==> src/rtl/uart_mem_loader.sv <==
// UART-to-memory loader: pairs received bytes into 16-bit words and writes them
// to instruction or data memory at auto-incrementing addresses while the CPU is held.
module uart_mem_loader #(
    parameter int AW          = 8,
    parameter int TIMEOUT_CYC = 250000
) (
    input  logic          clk,
    input  logic          reset,
    input  logic [1:0]    UartSel,
    input  logic          rx_valid,
    input  logic [7:0]    rx_data,
    input  logic          rx_err,
    input  logic          ptr_clr,
    output logic          imem_we,
    output logic          dmem_we,
    output logic [AW-1:0] load_addr,
    output logic [15:0]   load_data,
    output logic          cpu_hold,
    output logic          word_drop,
    output logic          ptr_wrap
);

    localparam int TW = (TIMEOUT_CYC > 1) ? $clog2(TIMEOUT_CYC) : 1;
    localparam logic [TW-1:0] TIMER_LAST = TW'(TIMEOUT_CYC - 1);

    typedef enum logic [1:0] {
        IDLE    = 2'd0,
        WAIT_HI = 2'd1,
        WAIT_LO = 2'd2,
        WRITE   = 2'd3
    } state_t;

    state_t        state;
    logic [1:0]    tgt;
    logic [7:0]    hi_byte;
    logic [AW-1:0] iptr;
    logic [AW-1:0] dptr;
    logic [TW-1:0] timer;
    logic          sel_active;
    logic          sel_changed;

    assign sel_active  = (UartSel == 2'd1) || (UartSel == 2'd2);
    assign sel_changed = (UartSel != tgt);

    // Combinational so the CPU stalls in the very cycle the host selects a target.
    assign cpu_hold = (state != IDLE) || sel_active;

    // The write strobes, address and data are registered on entry to WRITE, so the
    // pulse lands one cycle after the low byte; the low half of load_data is the low byte.
    // The target pointer advances on that same edge, and a ptr_clr applied later
    // in the sequence (including during WRITE) overrides it.
    always_ff @(posedge clk) begin
        if (!reset) begin
            state     <= IDLE;
            tgt       <= 2'd0;
            hi_byte   <= 8'd0;
            iptr      <= '0;
            dptr      <= '0;
            timer     <= '0;
            imem_we   <= 1'b0;
            dmem_we   <= 1'b0;
            load_addr <= '0;
            load_data <= 16'd0;
            word_drop <= 1'b0;
            ptr_wrap  <= 1'b0;
        end else begin
            imem_we   <= 1'b0;
            dmem_we   <= 1'b0;
            word_drop <= 1'b0;
            ptr_wrap  <= 1'b0;

            case (state)
                IDLE: begin
                    if (sel_active) begin
                        tgt   <= UartSel;
                        state <= WAIT_HI;
                    end
                end

                WAIT_HI: begin
                    if (rx_valid) begin
                        if (rx_err) begin
                            word_drop <= 1'b1;
                            state     <= IDLE;
                        end else begin
                            hi_byte <= rx_data;
                            timer   <= '0;
                            state   <= WAIT_LO;
                        end
                    end else if (sel_changed) begin
                        state <= IDLE;
                    end
                end

                WAIT_LO: begin
                    if (rx_valid) begin
                        if (rx_err) begin
                            word_drop <= 1'b1;
                            state     <= IDLE;
                        end else begin
                            state     <= WRITE;
                            load_data <= {hi_byte, rx_data};
                            if (tgt == 2'd1) begin
                                imem_we   <= 1'b1;
                                load_addr <= iptr;
                                ptr_wrap  <= &iptr;
                                iptr      <= iptr + 1'b1;
                            end else begin
                                dmem_we   <= 1'b1;
                                load_addr <= dptr;
                                ptr_wrap  <= &dptr;
                                dptr      <= dptr + 1'b1;
                            end
                        end
                    end else if (sel_changed || (timer == TIMER_LAST)) begin
                        word_drop <= 1'b1;
                        state     <= IDLE;
                    end else begin
                        timer <= timer + 1'b1;
                    end
                end

                WRITE: begin
                    state <= (UartSel == tgt) ? WAIT_HI : IDLE;
                end

                default: state <= IDLE;
            endcase

            if (ptr_clr) begin
                iptr <= '0;
                dptr <= '0;
            end
        end
    end

endmodule

==> config.mk <==
export PLATFORM = ihp-sg13g2
export DESIGN_NAME = uart_mem_loader
export DESIGN_NICKNAME = d
export VERILOG_FILES = /design/src/rtl/uart_mem_loader.sv
export SDC_FILE = /design/constraint.sdc
export NUM_CORES = 1
export LEC_CHECK = 0
export BUFFER_PORTS_ARGS = -buffer_cell sg13g2_buf_2
export CAP_MARGIN = 20
export CORE_AREA = 20 20 169 113
export CTS_CLUSTER_SIZE = 4
export DETAILED_ROUTE_END_ITERATION = 10
export DIE_AREA = 0 0 189 133
export GPL_TIMING_DRIVEN = 1
export HOLD_SLACK_MARGIN = 0.12
export PLACE_DENSITY = 0.79
export SLEW_MARGIN = 30
export SYNTH_ARGS = -nofsm -noshare
export SYNTH_HDL_FRONTEND = slang
export SYNTH_SLANG_ARGS = --single-unit
==> constraint.sdc <==
create_clock -name clk -period 2.4 [get_ports clk]
set_input_delay 0.24 -clock clk [delete_from_list [all_inputs] [get_ports clk]]
set_output_delay 0.24 -clock clk [all_outputs]
set_load 0.005 [all_outputs]
# ---- Word level (Yosys, flattened, before mapping)
# Cells that the tools add are included.
dict set report word_totals {
  out_inout_bits 29
  regBits 74
}
dict set report classes {
  addsub 3
  n_reduce_logical 17
  mux 23
  eq_ne 16
  bitwise 5
}
# operator count
set op_table {}
lappend op_table {{$mux 18} 4}
lappend op_table {{$pmux 18 s2} 1}
lappend op_table {{$add 18x1->18 const B} 1}
lappend op_table {{$eq 18x18->1 const B} 1}
lappend op_table {{$add 8x1->8 const B} 2}
lappend op_table {{$reduce_and 8->1} 2}
lappend op_table {{$mux 2} 7}
lappend op_table {{$ne 2x2->1 const B} 5}
lappend op_table {{$reduce_and 3->1} 3}
lappend op_table {{$mux 1} 8}
lappend op_table {{$mux 8} 1}
lappend op_table {{$pmux 2 s4} 1}
lappend op_table {{$reduce_and 4->1} 2}
lappend op_table {{$eq 2x1->1 const B} 3}
lappend op_table {{$eq 2x2->1 const B} 3}
lappend op_table {{$ne 3x3->1 const B} 2}
lappend op_table {{$not 1->1} 5}
lappend op_table {{$reduce_and 5->1} 1}
lappend op_table {{$reduce_bool 2->1} 2}
lappend op_table {{$reduce_or 4->1} 1}
lappend op_table {{$logic_or 1x1->1} 3}
lappend op_table {{$eq 2x2->1} 1}
lappend op_table {{$logic_not 2->1} 1}
lappend op_table {{$ne 2x2->1} 1}
lappend op_table {{3 further kinds} 3}

# ---- Depth between registers and ports, before layout
# Gate-level depths: netlist (run 1).
dict set report logic_depth {
  word_depth 5
  depth_mapped 7
  mapped_depth_nobuf 6
}

# ---- Least setup slack after synthesis (run 1)
# No wires, ideal clock.
dict set report synth_path {
  kind {input port to flip-flop}
  start {input rx_err}
  end {register ptr_wrap}
  setup_ns 0.126
  cell_stages 6
  path_buffers 0
  t_arrival_ns 1.127
  setup_slack_ns 1.147
  cell_sequence {nand2b_1 > nor3_2 > and4_1 > and4_1 > nand3_1 > a21oi_1}
}
dict set report synth_between {
  elab_chain_cells 1
}
# item line
set synth_lines {}
lappend synth_lines {{start, declared} 12} ;# input logic rx_err,
lappend synth_lines {{$reduce_or 4->1 (no source line)} --}
lappend synth_lines {{end signal, assigned} 106} ;# ptr_wrap <= &iptr;
lappend synth_lines {{end signal, assigned} 111} ;# ptr_wrap <= &dptr;
lappend synth_lines {{end, declared} 20} ;# output logic ptr_wrap
# No other way between the ends.
# A chain may end at the register's enable or synchronous reset.

# ---- Worst setup path in the final report (run 1)
dict set report layout_path {
  start {register state[0]}
  end {register timer[8]}
}
dict set report layout_between {
  elab_chain_cells 3
}
# item line
set layout_lines {}
lappend layout_lines {{start, declared} 33} ;# state_t state;
lappend layout_lines {{start signal, assigned} 124} ;# state <= (UartSel == tgt) ? WAIT_HI : IDLE;
lappend layout_lines {{$eq 2x2->1 / $eq 2x1->1 (equally long branches)} 72} ;# case (state)
lappend layout_lines {{$ne 2x2->1 (no source line) / $reduce_bool 2->1 (equally long branches)} --}
lappend layout_lines {{$reduce_and 5->1 (no source line)} --}
lappend layout_lines {{end signal, assigned} 119} ;# timer <= timer + 1'b1;
lappend layout_lines {{end, declared} 38} ;# logic [TW-1:0] timer;
# Several ways; a longest one is shown, not always the timed one.

==> flow_summary.toml, run 1 <==
[job]
drv_cap = 0

[floorplanning]
tap_cells = 0
io_pins = 44
die_area_mm2 = 0.0251
die_y_um = 133
rows = 23
core_mm2 = 0.0129
fp.dieW_um = 189
start_util_pct = 50.8

[yosys]
synth_cells = 380
synth_top_area_share_pct = 55.2
yosysUniqueCellTypes = 31
synthMuxAreaShare_pct = 3.31
netlist_area_mm2 = 0.00657
yosys_most_used_dff = "dfrbpq_1"
synth_xor_area_share_pct = 6.41
yosysWarnings = 1
yosys.cell_count.top_type = "dfrbpq_1"
synth_compound_area_share_pct = 7.32
ys_top_cells_by_count = "dfrbpq_1 (74), nand2_1 (55), nor2_1 (46), a21oi_1 (32), nand3_1 (21)"
synth-simple-area-share_pct = 24.6
synth_seq_cells = 74
synthTopCellsByArea = "dfrbpq_1 (55%), nand2_1 (6.1%), nor2_1 (5.1%)"
yosys.area.top_type = "dfrbpq_1"
synth_comb_area_leader = "simple AND/OR/NAND/NOR gates"
avgSynthCellArea_um2 = 17.3
synth-seq-area-share_pct = 55.2

[sta]
grt_setup_unrepaired = "no"
setup_violations = 0
slew_viol_final = 0
layout_min_cycle_time_ns = 1.50
tns_ns = 0
clock_skew_ns = 0.00241
hold-worst-slack_ns = 0.137
tightestPinTransition_ns = 0.455
fin_crit_sh_pct = 62.5
maxSlewHeadroom_pct = 81.9
drv_fanout = 1
max_freq_mhz = 667
finalHoldViolCount = 0

[clock_tree]
hold_buffers = 2
cts_resized = 0
cts_root_buf = "buf_8"
cts_sinks = 74
cts_tree = "built"
post-cts-setup-buffers = 0
cts_buffers = 17
htreeDepth = 4
cts.clk_slew.worst_paths_ns = 0.03
cts_buffer_depth = 2
clk_latency_ns = 0.29

[detailed_routing]
drt-wirelength-per-cell_um = 22.8
antenna_violating_nets_post_route = 0
drc = 0
via_per_inst = 5.51
dr.first_iter.drc_count = 113
vias = 2897
drt_wl_total_um = 12000
drt_pass1_iterations = 4

[setup_path]
rr_endpoint = "timer[8]"
worst-path-max-fanout = 8
worstSetupStartpointType = "register"
ff2ff_path_depth = 7
cp.arrival_ns = 1.66
worstPathRequired_ns = 2.56
end_kind = "register"
r2r-start = "state[0]"
reg2reg_slack_ns = 0.90
critPathKind = "register to register"

[final_layout]
diodes = 0
n_fill_cell = 657
final_layout_size_suffix_gt1_share_pct = 12.5
area_delta_synth_final_pct = 26.7
layout.nets = 537

[placement]
port_buffers = 43
hpwl_um = 9150
gp_congestion = 0.505

[run_status]
outcome = "complete, but fails checks"
violations = "max-fanout violations"

[global_routing]
grt_pass1_wl_um = 18800
grt_pass1_vias = 3071
grt-ovfl-total = 0
antenna_found_initial = 0
metal3_usage_pct = 11.5
metal2_usage_pct = 15.3
grt_util_all_layers_pct = 6.60
busiest_layer = "Metal2"
grt.metal4_usage_pct = 0.0361
grt_max_degree = 17

[pwr]
cellPowerDensity_mw_per_mm2 = 385
p_leak_uw = 0.333
vdd_drop_max_mv = 4.31

[worst_hold_path]
holdPathStages = 3
worstHoldStart = "rx_data[0]"
hold_class = "primary input to register"
whs_endpoint = "load_data[0]"
-- worst max-delay path, cell delays in order (launching register included) --
cell	delay, ns
dfrbpq_1	0.19
nand2b_2	0.17
nor4_2	0.32
o21ai_1	0.16
buf_1	0.18
a21oi_1	0.14
xnor2_1	0.11
nor2_1	0.09
-- flip-flops by register name (all words and copies together), names as in the netlist --
register and cells:
ptr_wrap 1, load_data 16, dptr 8, hi_byte 8, word_drop 1, imem_we 1
iptr 8, timer 18, state 2, load_addr 8, tgt 2, dmem_we 1
-- cell type report --
cell class / count / area, um2 / share of cell area, %
clock buffer: 17 / 749 / 9.00
clock inverter: 6 / 32.7 / 0.392
inverter: 11 / 59.9 / 0.719
multi-input combinational: 277 / 2740 / 32.9
sequential: 74 / 3630 / 43.6
tie: 74 / 537 / 6.45
timing repair buffer: 67 / 582 / 7.00
-- power by group --
part | internal, uW | switching (uW)
Clock | 1000 | 412
Sequential | 1680 | 5.53
Combinational | 35.3 | 61.3
-- per-stage QoR --
step	total power [uW]	util, %	instances	setup WS (ns)	area, um2
final	3200	64.3	526	0.900	8320
after global routing	3280	64.3	526	0.813	8320
after CTS	3220	64.3	526	0.929	8320
after detailed placement	1800	58.0	501	0.857	7510
after global placement	1790	58.0	501	0.932	7510
after floorplan	1770	-	453	1.15	7100
-- cell families after synthesis --
| logic type | after synthesis |
|---|---|
| other | 1 |
| AOI/OAI and AO/OA | 49 |
| muxes | 12 |
| DFF | 74 |
| xor gates and xnor gates | 29 |
| buffers and inverters | 28 |
| and+or+nand+nor | 187 |
-- worst max-delay path by stage --
stage | from | end | slack (ns) | cells after the start
after global routing | tgt[0] | ptr_wrap | 0.81 | 6
after global placement | rx_err | ptr_wrap | 0.93 | 7
after CTS | tgt[0] | ptr_wrap | 0.93 | 6
final | state[0] | timer[8] | 0.90 | 7
after floorplan | rx_err | ptr_wrap | 1.15 | 6
after detailed placement | rx_valid | load_data[14] | 0.86 | 8
-- metal layers --
layer	vias up	routed length (um)
Metal1	1553	-
Metal2	1285	5970
Metal3	57	5760
Metal4	2	264
Metal5	-	2
-- placed cells by master (no fill, tap or decap), types with 3 or more instances in the layout --
| cell | count |
|---|---|
| dfrbpq_1 | 74 |
| tiehi | 74 |
| nand2_1 | 55 |
| nor2_1 | 46 |
| buf_2 | 43 |
| a21oi_1 | 32 |
| buf_1 | 22 |
| nand3_1 | 21 |
| inv_1 | 17 |
| and2_1 | 17 |
| buf_16 | 16 |
| xnor2_1 | 15 |
| xor2_1 | 14 |
| mux2_1 | 12 |
| nand4_1 | 12 |
| o21ai_1 | 9 |
| nand2b_1 | 7 |
| nor3_1 | 7 |
| and4_1 | 5 |
| nor2b_1 | 4 |
| a221oi_1 | 4 |
| or2_1 | 3 |
| or3_1 | 3 |
Note: power is estimated with default switching activity, not from simulation.
==> run 2, diff against run 1 <==
==> constraint.sdc (replaced) <==
create_clock -name clk -period 1.4 [get_ports clk]
set_input_delay 0.14 -clock clk [delete_from_list [all_inputs] [get_ports clk]]
set_output_delay 0.14 -clock clk [all_outputs]
set_load 0.005 [all_outputs]
==> flow_summary.toml, run 2 (synthesis gave the netlist of run 1 again) <==
[detailed_routing]
via_per_inst = 5.40
wl_metal3_um = 5730
wl_metal2_um = 6320
drc = 0
antenna_violating_nets_post_route = 0
drt_wl_total_um = 12200
vias = 2935
dr_wl_metal4_um = 154
drt_pass1_iterations = 4
dr.first_iter.drc_count = 118
drt-wirelength-per-cell_um = 22.4

[setup_path]
slowest_stage = "dlygate4sd3_1"
reg2reg_slack_ns = 0.07
cp.arrival_ns = 1.53
ff2ff_path_depth = 7
cp_slowest_stage_delay_ns = 0.36
worstSetupStartpointType = "primary input"
worst-path-max-fanout = 8
r2r-start = "state[0]"
worstPathRequired_ns = 1.57
cp_top_family = "buffers and inverters"
critPathBufInv = 3
critPathKind = "primary input to register"
cp-startpoint = "UartSel[1]"
end_kind = "register"
path_common_cell = "buf_2"
rr_endpoint = "timer[17]"
worstPathCellList = "dlygate4sd3_1 -> buf_2 -> xor2_1 -> nor4_2 -> o21ai_1 -> buf_2 -> a21oi_1 -> xnor2_1 -> nor2_1"

[floorplanning]
die_area_mm2 = 0.0251
core_mm2 = 0.0129
fp.dieW_um = 189
rows = 23
io_pins = 44
tap_cells = 0
start_util_pct = 50.8
die_y_um = 133

[global_routing]
grt_max_degree = 17
grt-ovfl-total = 0
grt_util_all_layers_pct = 6.79
antenna_found_initial = 0
grt_pass1_vias = 3125
grt_pass1_wl_um = 19500

[clock_tree]
cts_tree = "built"
clk_latency_ns = 0.29
htreeDepth = 4
post-cts-setup-buffers = 0
cts_buffers = 17
cts.clk_slew.worst_paths_ns = 0.03
cts_buffer_depth = 2
cts_sinks = 74
cts_root_buf = "buf_8"

[run_status]
outcome = "complete, but fails checks"
violations = "max-fanout violations"

[sta]
layout_min_cycle_time_ns = 1.36
tightestPinTransition_ns = 0.251
slew_viol_final = 0
drv_fanout = 1
maxSlewHeadroom_pct = 90.0
clock_skew_ns = 0.00425
max_freq_mhz = 733
fin_crit_sh_pct = 97.4
grt_setup_unrepaired = "yes"
finalHoldViolCount = 0
setup_violations = 0

[placement]
hpwl_um = 9310
gp_congestion = 0.505
port_buffers = 43
place_area_mm2 = 0.00759
place_inst = 509

[final_layout]
postLayoutCellArea_mm2 = 0.00859
largest_reg_flops = 18
regMostFlops = "timer"
area_delta_synth_final_pct = 30.7
diodes = 0
finalNonFillerCells = 544
reg_top3 = "timer: 18 flops, load_data: 16 flops"
final_layout_size_suffix_gt1_share_pct = 14.0
final_cell_mix = "dfrbpq_1 (74), tiehi (74), nand2_1 (54)"
layout.nets = 555

[pwr]
power_uw = 5500
vdd_drop_max_mv = 7.09
p_seq_share_pct = 52.6
p_comb_share_pct = 3.4
p_int_uw = 4680
p_sw_share_pct = 14.9
switching_power_uw = 820
cellPowerDensity_mw_per_mm2 = 641
p_leak_uw = 0.320
pwr-share-clk_pct = 44.0

[worst_hold_path]
holdPathStages = 3
whs_endpoint = "dptr[4]"
hold_class = "primary input to register"
worstHoldStart = "ptr_clr"

[job]
drv_cap = 0
## run 2: worst register-to-register path: cells and delay by family (launching register included)
family	cells	stage delay (ns)
DFF	1	0.19
and+or+nand+nor	3	0.44
xor gates and xnor gates	1	0.12
AOI/OAI and AO/OA	2	0.30
buffers and inverters	1	0.16
## run 2: through the flow
stage | worst slack, ns | util [%] | hold slack (ns) | setup TNS, ns
CTS | 0.0256 | 66.3 | 0.125 | 0
global route | -0.0309 | 66.4 | 0.128 | -0.0309
detailed placement | 0.107 | 58.7 | 0.285 | 0
global placement | 0.137 | 58.7 | 0.279 | 0
finish | 0.0361 | 66.4 | 0.137 | 0
floorplan | 0.177 | - | 0.246 | 0
## run 2: cell type report
class,instances,area [um2]
Fill cell,643,4350
Sequential cell,74,3630
Multi-Input combinational cell,277,2750
Timing Repair Buffer,85,835
Clock buffer,17,749
Tie cell,74,537
Inverter,11,59.9
Clock inverter,6,32.7
## run 2: timing repair
item                       4_1_cts  5_1_grt
setup endpoints to repair        0       19
resized for setup                0        6
hold buffers                    12        0
hold endpoints to repair        18        0
## run 2: how the worst max path moves through the flow
stage	slack, ns	depth (start not counted)	endpoint
4_1_cts	0.03	9	load_data[14]
6_report	0.04	9	timer[17]
3_3_place_gp	0.14	7	ptr_wrap
3_5_place_dp	0.11	8	load_data[14]
2_1_floorplan	0.18	7	ptr_wrap
5_1_grt	-0.03	7	timer[17]
## run 2: power groups by stage
stage	Sequential [uW]	Clock (uW)	Combinational [uW]
finish	2900	2420	186
global route	2900	2550	206
CTS	2900	2460	180
detailed placement	2920	0	159
global placement	2920	0	155
floorplan	2920	0	106
## run 2: routing by layer
layer	up-vias	track usage (%)	part of all wire, %
Metal1	1585	-	-
Metal2	1307	15.7	52
Metal3	43	11.9	47
Metal4	0	0.0541	1.3
Metal5	-	0	0
==> run 3, diff against run 2 <==
--- a/config.mk
+++ b/config.mk
@@ -12,8 +12,8 @@
 export DETAILED_ROUTE_END_ITERATION = 10
 export DIE_AREA = 0 0 189 133
 export GPL_TIMING_DRIVEN = 1
-export HOLD_SLACK_MARGIN = 0.12
-export PLACE_DENSITY = 0.79
+export HOLD_SLACK_MARGIN = 0.03
+export PLACE_DENSITY = 0.71
 export SLEW_MARGIN = 30
 export SYNTH_ARGS = -nofsm -noshare
 export SYNTH_HDL_FRONTEND = slang
==> flow_summary.toml, run 3 (synthesis gave the netlist of run 1 again) <==
[global_routing]
grt_util_all_layers_pct = 6.74
grt_pass1_vias = 3194
grt_pass1_wl_um = 19500
grt_max_degree = 17
antenna_found_initial = 0
grt-ovfl-total = 0

[clock_tree]
cts_buffers = 17
cts_sinks = 74
htreeDepth = 4
clk_latency_ns = 0.29
cts.clk_slew.worst_paths_ns = 0.03
cts_tree = "built"
cts_root_buf = "buf_8"
cts_buffer_depth = 2

[job]
drv_cap = 0

[setup_path]
end_kind = "register"
worstPathCellList = "nand4_1 -> buf_1 -> or3_1 -> nand2_1 -> inv_1 -> a221oi_1"
worst-path-max-fanout = 7
ff2ff_path_depth = 6
rr_endpoint = "timer[14]"
reg2reg_slack_ns = 0.12
critPathKind = "register to register"
r2r-start = "timer[0]"
worstSetupStartpointType = "register"
slowest_stage = "dfrbpq_1"
cp.arrival_ns = 1.42
worstPathRequired_ns = 1.53
cp_slowest_stage_delay_ns = 0.24

[final_layout]
n_fill_cell = 645
final_cell_mix = "dfrbpq_1 (74), tiehi (74), nand2_1 (55)"
area_delta_synth_final_pct = 30.6
finalNonFillerCells = 547
reg_top3 = "timer: 18 flops, load_data: 16 flops"
layout.nets = 558
diodes = 0
regMostFlops = "timer"
final_core_util_pct = 66.3
largest_reg_flops = 18
postLayoutCellArea_mm2 = 0.00858
final_layout_size_suffix_gt1_share_pct = 13.5

[detailed_routing]
drt_wl_total_um = 12000
drc = 0
drt-wirelength-per-cell_um = 21.9
drt_pass1_iterations = 4
wl_metal2_um = 5960
via_per_inst = 5.40
antenna_violating_nets_post_route = 0
vias = 2956
wl_metal3_um = 5800
dr.first_iter.drc_count = 153
dr_wl_metal4_um = 238

[floorplanning]
start_util_pct = 50.8
tap_cells = 0
die_y_um = 133
fp.dieW_um = 189
rows = 23
die_area_mm2 = 0.0251
core_mm2 = 0.0129
io_pins = 44

[placement]
place_inst = 514
hpwl_um = 9040
gp_congestion = 0.512
pre_cts_ws_ns = 0.0943
place_area_mm2 = 0.00765
port_buffers = 43

[sta]
clock_skew_ns = 0.00788
setup_violations = 0
tightestPinTransition_ns = 0.213
fin_crit_sh_pct = 91.7
layout_min_cycle_time_ns = 1.28
drv_fanout = 1
fin_ws_ns = 0.116
slew_viol_final = 0
finalHoldViolCount = 0
maxSlewHeadroom_pct = 91.5
max_freq_mhz = 779

[run_status]
outcome = "complete, but fails checks"
violations = "max-fanout violations"

[worst_hold_path]
hold_class = "primary input to register"
holdPathStages = 2
worstHoldStart = "reset"
whs_endpoint = "imem_we"

[pwr]
vdd_drop_max_mv = 6.91
cellPowerDensity_mw_per_mm2 = 642
p_leak_uw = 0.323
[run 3: changes by cell type in the layout (fill, tap and decap cells not counted)]
| cell | change |
|---|---|
| nand2_1 | +1 |
| nand2b_1 | +1 |
| buf_1 | +5 |
| nand2_2 | -1 |
| and4_2 | -1 |
| and4_1 | +1 |
| buf_2 | +1 |
| nand2b_2 | -1 |
| nor2_2 | -1 |
| nor2_1 | +1 |
| dlygate4sd3_1 | -4 |
| buf_8 | +1 |
[run 3: critical path, delay by kind of cell, from the launching register on]
kind,cells,cell delay (ns)
DFF,1,0.24
buffers and inverters,2,0.20
AOI/OAI and AO/OA,1,0.17
and+or+nand+nor,3,0.52
[run 3: metrics by stage]
step                total power [uW]    TNS, ns  hold slack [ns]
floorplan                       3030          0            0.246
global placement                3080          0            0.274
detailed placement              3090          0            0.280
CTS                             5550          0           0.0543
global route                    5650  -0.000890           0.0559
finish                          5510          0           0.0571
[run 3: layer usage]
layer   track usage [%]  up-vias  part of all wire, %
Metal2             15.9     1319                   50
Metal3             11.6       41                   48
Metal5                0        -                    0
Metal1                -     1596                    -
Metal4                0        0                  2.0
[run 3: final cells by class]
cell class / count / area (um2) / area share, %
Tie cell: 74 / 537 / 6.26
Multi-Input combinational cell: 277 / 2740 / 31.9
Clock buffer: 17 / 749 / 8.74
Clock inverter: 6 / 32.7 / 0.381
Inverter: 11 / 59.9 / 0.698
Sequential cell: 74 / 3630 / 42.3
Timing Repair Buffer: 88 / 838 / 9.77
[run 3: repair_timing]
action	4_1_cts	5_1_grt
setup endpoints to repair	0	2
resized for setup	0	1
hold buffers	8	0
endpoints found under the hold margin	8	0
setup buffers	0	2
[run 3: how the worst max path moves through the flow]
stage / start / cells after the start / endpoint
finish: timer[0] / 6 / timer[14]
global placement: rx_valid / 7 / ptr_wrap
detailed placement: timer[2] / 7 / timer[17]
floorplan: tgt[0] / 7 / ptr_wrap
global route: timer[0] / 6 / timer[14]
CTS: timer[0] / 7 / timer[17]
[run 3: power breakdown]
group / switching [uW] / internal (uW)
Clock: 708 / 1720
Combinational: 106 / 75.4
Sequential: 9.59 / 2890
